**src/rtl/board_pkg.sv**
```systemverilog
// Shared types and constants for the 3x3 board controller: cell marks, game states,
// pending-command encoding, the winning-line table and the cursor wrap helper.
package board_pkg;

   typedef enum logic [1:0] {
      CellEmpty = 2'b00,
      CellX     = 2'b01,
      CellO     = 2'b10
   } cell_t;

   typedef enum logic [1:0] {
      StPlay  = 2'b00,
      StCheck = 2'b01,
      StWin   = 2'b10,
      StDraw  = 2'b11
   } game_state_t;

   typedef enum logic [2:0] {
      CmdNone,
      CmdUp,
      CmdDown,
      CmdLeft,
      CmdRight,
      CmdPlace
   } cmd_t;

   // Rows, then columns, then the two diagonals.
   localparam logic [3:0] LINES [8][3] = '{
      '{4'd0, 4'd1, 4'd2}, '{4'd3, 4'd4, 4'd5}, '{4'd6, 4'd7, 4'd8},
      '{4'd0, 4'd3, 4'd6}, '{4'd1, 4'd4, 4'd7}, '{4'd2, 4'd5, 4'd8},
      '{4'd0, 4'd4, 4'd8}, '{4'd2, 4'd4, 4'd6}
   };

   function automatic logic [3:0] move_cursor(input logic [3:0] cur, input cmd_t cmd);
      logic col0, col2;
      col0 = (cur == 4'd0) || (cur == 4'd3) || (cur == 4'd6);
      col2 = (cur == 4'd2) || (cur == 4'd5) || (cur == 4'd8);
      case (cmd)
         CmdUp:    return (cur < 4'd3) ? cur + 4'd6 : cur - 4'd3;
         CmdDown:  return (cur > 4'd5) ? cur - 4'd6 : cur + 4'd3;
         CmdLeft:  return col0 ? cur + 4'd2 : cur - 4'd1;
         CmdRight: return col2 ? cur - 4'd2 : cur + 4'd1;
         default:  return cur;
      endcase
   endfunction

endpackage

```
**src/rtl/board_line_eval.sv**
```systemverilog
// Combinational evaluation of one winning line: reports whether its three cells hold
// the same non-empty mark, and which mark that is.
module board_line_eval
   import board_pkg::*;
(
   input  logic [17:0] board,
   input  logic [2:0]  line_idx,
   output logic        match,
   output cell_t       owner
);

   logic [1:0] cells [9];
   logic [1:0] c0, c1, c2;

   always_comb begin
      for (int i = 0; i < 9; i++) begin
         cells[i] = board[2*i +: 2];
      end
      c0    = cells[LINES[line_idx][0]];
      c1    = cells[LINES[line_idx][1]];
      c2    = cells[LINES[line_idx][2]];
      match = (c0 != 2'b00) && (c0 == c1) && (c1 == c2);
      owner = cell_t'(c0);
   end

endmodule

```
**src/rtl/board_controller.sv**
```systemverilog
// Frame-gated tic-tac-toe state controller: latches button commands, applies them at
// frame_start, scans the eight lines after each place. BOARD_TURN_TIMER_EN adds a turn timer.
module board_controller
   import board_pkg::*;
#(
   parameter int unsigned TURN_FRAMES = 600
) (
   input  logic        clk,
   input  logic        rst_n,
   input  logic        frame_start,
   input  logic        btn_up,
   input  logic        btn_down,
   input  logic        btn_left,
   input  logic        btn_right,
   input  logic        btn_place,
   output logic [17:0] board,
   output logic [3:0]  cursor,
   output logic        turn,
   output logic [1:0]  game_state,
   output logic [2:0]  win_line,
   output logic        busy
);

   game_state_t state_q;
   cmd_t        pend_q, btn_cmd;
   logic [17:0] board_q;
   logic [3:0]  cursor_q;
   logic        turn_q;
   logic [2:0]  win_line_q, line_idx_q;
   logic [1:0]  cur_cell;
   logic        board_full, place_ok, line_match;
   cell_t       line_owner;

`ifdef BOARD_TURN_TIMER_EN
   localparam int unsigned CntW = (TURN_FRAMES > 1) ? $clog2(TURN_FRAMES) : 1;
   localparam logic [CntW-1:0] CntLast = CntW'(TURN_FRAMES - 1);
   logic [CntW-1:0] frame_cnt_q;
`endif

   board_line_eval u_line_eval (
      .board    (board_q),
      .line_idx (line_idx_q),
      .match    (line_match),
      .owner    (line_owner)
   );

   always_comb begin
      btn_cmd = CmdNone;
      if (btn_place)      btn_cmd = CmdPlace;
      else if (btn_up)    btn_cmd = CmdUp;
      else if (btn_down)  btn_cmd = CmdDown;
      else if (btn_left)  btn_cmd = CmdLeft;
      else if (btn_right) btn_cmd = CmdRight;

      board_full = 1'b1;
      for (int i = 0; i < 9; i++) begin
         if (board_q[2*i +: 2] == 2'b00) board_full = 1'b0;
      end

      cur_cell = board_q[{cursor_q, 1'b0} +: 2];
      place_ok = frame_start && (state_q == StPlay) && (pend_q == CmdPlace) &&
                 (cur_cell == CellEmpty);
   end

   always_ff @(posedge clk) begin
      if (!rst_n) begin
         state_q    <= StPlay;
         pend_q     <= CmdNone;
         board_q    <= '0;
         cursor_q   <= 4'd4;
         turn_q     <= 1'b0;
         win_line_q <= '0;
         line_idx_q <= '0;
`ifdef BOARD_TURN_TIMER_EN
         frame_cnt_q <= '0;
`endif
      end else begin
`ifdef BOARD_TURN_TIMER_EN
         // A place executing on the timeout frame takes precedence over the auto-pass.
         if ((state_q == StPlay) && frame_start && !place_ok) begin
            if (frame_cnt_q == CntLast) begin
               frame_cnt_q <= '0;
               turn_q      <= ~turn_q;
            end else begin
               frame_cnt_q <= frame_cnt_q + 1'b1;
            end
         end
         if (place_ok || ((state_q inside {StWin, StDraw}) && frame_start &&
                          (pend_q == CmdPlace))) begin
            frame_cnt_q <= '0;
         end
`endif
         unique case (state_q)
            StPlay: begin
               if (frame_start) begin
                  pend_q <= CmdNone;
                  if (place_ok) begin
                     board_q[{cursor_q, 1'b0} +: 2] <= turn_q ? CellO : CellX;
                     line_idx_q <= '0;
                     state_q    <= StCheck;
                  end else if (pend_q != CmdPlace) begin
                     cursor_q <= move_cursor(cursor_q, pend_q);
                  end
               end
            end
            StCheck: begin
               // Any new line must contain the mark just placed, so the owner is the mover.
               if (line_match && (line_owner == (turn_q ? CellO : CellX))) begin
                  state_q    <= StWin;
                  win_line_q <= line_idx_q;
               end else if (line_idx_q == 3'd7) begin
                  if (board_full) begin
                     state_q <= StDraw;
                  end else begin
                     state_q <= StPlay;
                     turn_q  <= ~turn_q;
                  end
               end else begin
                  line_idx_q <= line_idx_q + 3'd1;
               end
            end
            StWin, StDraw: begin
               if (frame_start) begin
                  pend_q <= CmdNone;
                  if (pend_q == CmdPlace) begin
                     board_q    <= '0;
                     turn_q     <= 1'b0;
                     cursor_q   <= 4'd4;
                     win_line_q <= '0;
                     state_q    <= StPlay;
                  end
               end
            end
            default: state_q <= StPlay;
         endcase
         // A fresh pulse always lands in the pending slot, even on an executing edge.
         if (btn_cmd != CmdNone) pend_q <= btn_cmd;
      end
   end

   assign board      = board_q;
   assign cursor     = cursor_q;
   assign turn       = turn_q;
   assign game_state = state_q;
   assign win_line   = win_line_q;
   assign busy       = (state_q == StCheck);

endmodule

```
**config.mk**
```make
export PLATFORM = ihp-sg13g2
export DESIGN_NAME = board_controller
export DESIGN_NICKNAME = d
export VERILOG_FILES = /design/src/rtl/board_pkg.sv /design/src/rtl/board_line_eval.sv /design/src/rtl/board_controller.sv
export SDC_FILE = /design/constraint.sdc
export NUM_CORES = 1
export LEC_CHECK = 0
export BUFFER_PORTS_ARGS = -buffer_cell sg13g2_buf_2
export CAP_MARGIN = 20
export CORE_AREA = 20 20 138 141
export DETAILED_ROUTE_END_ITERATION = 10
export DIE_AREA = 0 0 158 161
export MAX_ROUTING_LAYER = Metal4
export SKIP_LAST_GASP = 1
export SLEW_MARGIN = 30
export SYNTH_ARGS = -nofsm -noshare
export SYNTH_HDL_FRONTEND = slang
export SYNTH_HIERARCHICAL = 1
export SYNTH_SLANG_ARGS = --single-unit
```
**constraint.sdc**
```tcl
create_clock -name clk -period 2.16 [get_ports clk]
set_clock_uncertainty 0.15 [all_clocks]
set_input_delay 0.108 -clock clk [delete_from_list [all_inputs] [get_ports clk]]
set_output_delay 0.108 -clock clk [all_outputs]
set_load 0.01 [all_outputs]
```
## Word-level counts from Yosys, hierarchy flattened

Memory sizes are Yosys's and may differ from the RTL's.
Cells that the tools add are included.

| cells by class | value |
|---|---|
| add/sub/neg operators | 10 |
| multipliers | 0 |
| div/mod/pow operators | 0 |
| magnitude comparators | 6 |
| eq/ne operators | 31 |
| shifts and indexed selects | 3 |
| multiplexer cells | 69 |
| bitwise gates (word level) | 5 |
| reductions and logical operators | 38 |

Operators by type and width:

| operator | count |
|---|---|
| $mux W18 | 4 |
| $mux W3 | 15 |
| $mux W4 | 9 |
| $pmux W18 S2 | 1 |
| $mux W2 | 14 |
| $bmux W2 S4 | 3 |
| $mux W12 | 2 |
| $logic_not A2 Y1 | 11 |
| $bwmux W18 | 1 |
| $shift A2 B7 Y18 const A | 1 |
| $shiftx A18 B6 Y2 | 1 |
| $shiftx A2 B7 Y18 | 1 |
| $ne A2 B2 Y1 const B | 8 |
| $pmux W4 S4 | 1 |
| $ge A5 B5 Y1 const B | 3 |
| $not A4 Y5 | 3 |
| $reduce_and A5 Y1 | 3 |
| $mux W1 | 14 |
| $pmux W3 S2 | 2 |
| $reduce_bool A2 Y1 | 6 |
| $eq A3 B3 Y1 const B | 3 |
| $add A4 B2 Y4 const B | 2 |
| $eq A4 B2 Y1 const B | 2 |
| $eq A4 B3 Y1 const B | 2 |
| other kinds (35) | 50 |

| word-level totals | value |
|---|---|
| register bits | 34 |
| latch bits | 0 |
| RAM bits | 0 |
| memory bits (read-only) | 96 |
| bits of input ports | 8 |
| output and inout port bits | 29 |
| memories kept | 1 |

Memory list:

| name | words | width | rd ports | clocked after memory_dff | wr ports | line | text |
|---|---|---|---|---|---|---|---|
| (no name shown) | 8 | 12 | 1 | 0 | 0 | board_line_eval.sv:19 | `c0 = cells[LINES[line_idx][0]];` |

## Longest topological paths before layout

| logic depth | value |
|---|---|
| depth in word-level cells | 14 |
| mapped depth | 12 |
| depth with buffers taken out | 10 |

## Hierarchy

Netlist, hierarchy kept.

Modules (own cells, without submodules):

| module | instances | cells an instance | area an instance (um2) | sequential area each (um2) |
|---|---|---|---|---|
| board_controller | 1 | 328 | 4406.9 | 1665.6 |
| board_line_eval | 1 | 51 | 747.5 | 0.0 |

## Worst setup path before layout

Ideal clock, no wire load.

| timing path | value |
|---|---|
| path type | register to register |
| start | register line_idx_q[0] |
| end | register turn_q (netlist: turn) |
| setup time | 0.126 ns |
| arrival time | 1.444 ns |
| setup slack | 0.440 ns |
| stages on the path, launching flop included | 13 |
| path buffers | 2 |
| cell sequence | dfrbpq_1 > buf_16 > buf_16 > and3_1 > a21oi_1 > o21ai_1 > nand3_1 > or4_1 > o21ai_1 > nand3_1 > nand3_1 > or4_1 > a21oi_1 |

| on the way | value |
|---|---|
| longest elaborated chain between the ends | 14 |

RTL lines:

| element | line | text |
|---|---|---|
| start, declared | board_controller.sv:29 | `logic [2:0] win_line_q, line_idx_q;` |
| start signal, assigned | board_controller.sv:119 | `line_idx_q <= line_idx_q + 3'd1;` |
| $not A3 Y4 (implied by the code) (*) | board_line_eval.sv:19, board_line_eval.sv:20, board_line_eval.sv:21 |  |
| $mem_v2 Z8 W12 (*) | -- |  |
| $mux W12 (implied by the code) (*) (2 in a row) | board_line_eval.sv:21 | `c2 = cells[LINES[line_idx][2]];` |
| $not A4 Y5, on equally long branches | board_line_eval.sv:19, board_line_eval.sv:20 |  |
| $bmux W2 S4, on equally long branches | board_line_eval.sv:19, board_line_eval.sv:20 |  |
| $mux W2, on equally long branches (2 in a row) | board_line_eval.sv:19, board_line_eval.sv:20 |  |
| $eq A2 B2 Y1 / $reduce_bool A2 Y1 (equally long branches) | board_line_eval.sv:22 | `match = (c0 != 2'b00) && (c0 == c1) && (c1 == c2);` |
| $logic_and A1 B1 Y1 | board_line_eval.sv:22 |  |
| $logic_and A1 B1 Y1 (*) | board_line_eval.sv:22 |  |
| via line_match | board_controller.sv:31 | `logic board_full, place_ok, line_match;` |
| $logic_and A1 B1 Y1 (*) | board_controller.sv:108 | `if (line_match && (line_owner == (turn_q ? CellO : CellX))) begin` |
| $ne A2 B2 Y1 (no line) (*) | -- |  |
| $reduce_and A6 Y1 (no line) (*) | -- |  |
| end signal, assigned | board_controller.sv:116 | `turn_q <= ~turn_q;` |
| end, declared | board_controller.sv:28 | `logic turn_q;` |

The timed path passes the listed nets; every way through them passes the cells marked *. The select of a mux whose other input is x is not followed.
A chain may end at the register's enable or synchronous reset.

## Final worst setup path

| timing path | value |
|---|---|
| start | register line_idx_q[0] |
| end | register line_idx_q[0] |

| on the way | value |
|---|---|
| longest elaborated chain between the ends | 14 |

RTL lines:

| element | line | text |
|---|---|---|
| $not A3 Y4 (implied by the code) (*) | board_line_eval.sv:19 |  |
| $mem_v2 Z8 W12 (*) | -- |  |
| $mux W12 (implied by the code) (*) (2 in a row) | board_line_eval.sv:21 |  |
| $not A4 Y5 (implied by the code) (*) | board_line_eval.sv:19 |  |
| $bmux W2 S4 (*) | board_line_eval.sv:19 |  |
| $mux W2 (implied by the code) (*) (2 in a row) | board_line_eval.sv:19 |  |
| via line_owner[0] | board_controller.sv:32 | `cell_t line_owner;` |
| $eq A2 B2 Y1 / $reduce_bool A2 Y1 (equally long branches) | board_line_eval.sv:22 |  |
| $logic_and A1 B1 Y1 (*) (2 in a row) | board_line_eval.sv:22 |  |
| via line_match | board_controller.sv:31 |  |
| $logic_and A1 B1 Y1 (*) | board_controller.sv:108 |  |
| $ne A2 B2 Y1 (no line) (*) | -- |  |
| $reduce_and A5 Y1 (no line) (*) | -- |  |

Marked as above.

==> impl_metrics.json <==
{
  "post_dp_cell_area_sq_mm": 0.00568,
  "n_antenna_cell": 0,
  "maxCapViolations": 0,
  "cts_tree": "built",
  "setup.worst_path.start_class": "flip-flop",
  "drive_gt1_share_pct": 11.4,
  "insertion_delay_ns": 0.22,
  "p_per_area_mw_per_mm2": 242,
  "rsz0062_at_grt": "no",
  "syn_to_final_growth_pct": 15.3,
  "drc_errors": 0,
  "synthFlopType": "dfrbpq_1",
  "period_share_pct": 94.5,
  "grt_pass1_wl_um": 19800,
  "detail_route.iter0.violations": 192,
  "cp_common_cell": "o21ai_1",
  "critPathKind": "flip-flop to flip-flop",
  "wl_per_cell_um": 26.1,
  "start_util_pct": 37.4,
  "ys_ff_latch": 34,
  "crit_family": "simple AND/OR/NAND/NOR gates",
  "worstHoldPathType": "primary input to flip-flop",
  "finalSetupTns_ns": 0,
  "rows": 31,
  "coreArea_sq_mm": 0.0138,
  "path_cells": "buf_4, mux2_1, a221oi_1, o21ai_1, or4_1, o21ai_1, nand2_1, nand3_1, nand4_1, o21ai_1",
  "die_w_um": 158,
  "grt_max_degree": 9,
  "final_max_slew_viol_count": 0,
  "tightest_slew_ns": 0.318,
  "grt_overflow": 0,
  "fmax_mhz": 490,
  "grt_antenna_before_repair": 0,
  "cts_root_buffer": "buf_4",
  "stdcell_count": 482,
  "fin_nets": 486,
  "p_sw_uw": 325,
  "critPathCaptureType": "flip-flop",
  "place_ws_ns": 0.146,
  "p_total_mw": 1.44,
  "power_leakage_nw": 506,
  "worstPathArrival_ns": 1.98,
  "final_cell_mix": "o21ai_1, buf_2, buf_1, nor2_1",
  "fin_ws_ns": 0.119,
  "syn_area_sq_mm": 0.00515,
  "clkSlewWorstSetupHoldPaths_ns": 0.04,
  "critPathMaxStageDelay_ns": 0.28,
  "vias": 3229,
  "ys_types": 34,
  "post-dp-hpwl_um": 9900,
  "crit_slowest_cell": "dfrbpq_1",
  "htreeDepth": 3,
  "critPathMaxFanout": 8,
  "grt_pass1_vias": 3173,
  "p_seq_share_pct": 60.8,
  "clockPowerShare_pct": 22.2,
  "port_buffers": 36,
  "layout.cells.most_common": "o21ai_1",
  "die_h_um": 161,
  "cts_resized": 0,
  "die_area_sq_mm": 0.0254,
  "clockBufferDepth": 2,
  "track_usage_pct": 9.18,
  "synth_cells": 379,
  "dp.cells": 459,
  "gp_congestion": 0.579,
  "internal-power_mw": 1.12,
  "yosys_warnings": 4,
  "irDropWorstVdd_mv": 2.73,
  "synth.avg_cell_area_sq_um": 13.6,
  "io_pins": 37,
  "run_status": "finished, final reports clean",
  "ant_nets": 0,
  "taps": 0,
  "p_comb_share_pct": 17.0,
  "path_buf_inv": 1,
  "switching_share_pct": 22.5,
  "yosysSeqAreaShare_pct": 32.3,
  "drv_fanout": 0,
  "utilization_pct": 43.1,
  "finalSetupViolations": 0,
  "via_per_inst": 6.70,
  "fin_area_sq_mm": 0.00595,
  "cts_inserted_buffers": 9,
  "finalHoldWorstSlack_ns": 0.0298,
  "required_ns": 2.10,
  "slew_headroom_pct": 87.3,
  "cts_sinks": 34,
  "drt_wl_total_um": 12600,
  "drt_first_pass_iters": 4,
  "hold_viol_final": 0,
  "min_period_ns": 2.04
}
==> registers in the layout (all words and copies together), names as in the netlist <==
register / flops
board: 18
cursor: 4
line_idx_q: 3
pend_q: 3
win_line: 3
game_state: 2
turn: 1
==> logic make-up (layout without fill, tap and decap cells) <==
logic type | Yosys count | count (layout) | synth area share [%]
AOI/OAI and AO/OA | 105 | 105 | 20.6
xor gates and xnor gates | 2 | 2 | 0.563
buffers and inverters | 39 | 109 | 7.53
DFF | 34 | 34 | 32.3
muxes | 14 | 14 | 6.62
other | 1 | 34 | 0.141
and+or+nand+nor | 184 | 184 | 32.3
==> worst min-delay path: stages <==
cell and delay, ns:
buf_2 0.06, a21oi_1 0.05, nor3_1 0.04, o21ai_1 0.08, inv_1 0.03
==> power groups by stage <==
stage	clock, mW	combinational (mW)	sequential [mW]
floorplan	0	0.179	0.882
global placement	0	0.232	0.887
detailed placement	0	0.235	0.887
CTS	0.330	0.241	0.877
global route	0.357	0.269	0.878
finish	0.320	0.245	0.877
==> cells in the mapped netlist (3+ instances only) <==
cell / number / share of area, %
or4_1: 3 / 0.84
and3_1: 4 / 0.99
a22oi_1: 10 / 2.1
mux4_1: 4 / 3.0
dfrbpq_1: 34 / 32
and2_1: 7 / 1.2
nand2_1: 33 / 4.6
inv_1: 14 / 1.5
o21ai_1: 55 / 9.7
a21oi_1: 22 / 3.9
nand3_1: 24 / 4.2
nand2b_1: 14 / 2.5
nand4_1: 13 / 2.7
buf_1: 17 / 2.4
a221oi_1: 13 / 3.7
mux2_2: 4 / 1.5
a21o_1: 5 / 1.2
nor4_1: 9 / 1.9
nor3_1: 17 / 3.0
or2_1: 6 / 1.1
buf_8: 3 / 1.4
nor2_1: 35 / 4.9
buf_2: 3 / 0.53
nor2b_1: 9 / 1.6
mux2_1: 6 / 2.1
==> metal layers <==
| layer | part of all wire [%] | wire length [um] | GRT usage (%) | vias up |
|---|---|---|---|---|
| Metal5 | 0 | 0 | - | - |
| Metal3 | 45 | 5610 | 10.6 | 133 |
| Metal2 | 50 | 6230 | 16.5 | 1509 |
| Metal4 | 5.7 | 717 | 0.0530 | 0 |
| Metal1 | - | - | - | 1587 |
==> path summary, 6_finish.rpt <==
path                  from  slack, ns  depth (start not counted)       endpoint
max reg2reg  line_idx_q[0]       0.12                         10  line_idx_q[0]
min reg2reg    win_line[0]       0.16                          2    win_line[0]
max          line_idx_q[0]       0.12                         10  line_idx_q[0]
min              btn_right       0.03                          5      pend_q[2]
==> layout make-up <==
class	instances	area, sq um
repair buffers	80	700
fillers	887	7830
inverters	14	76.2
clock inverters	6	32.7
multi-input cells	305	3090
tie cells	34	247
flip-flops and latches	34	1670
clock buffers	9	131
==> repair_timing <==
item                       CTS  global route
setup endpoints to repair    0             1
hold buffers                 5             0
setup buffers                0             3
hold endpoints to repair     7             0
(Power assumes the default switching activity.)
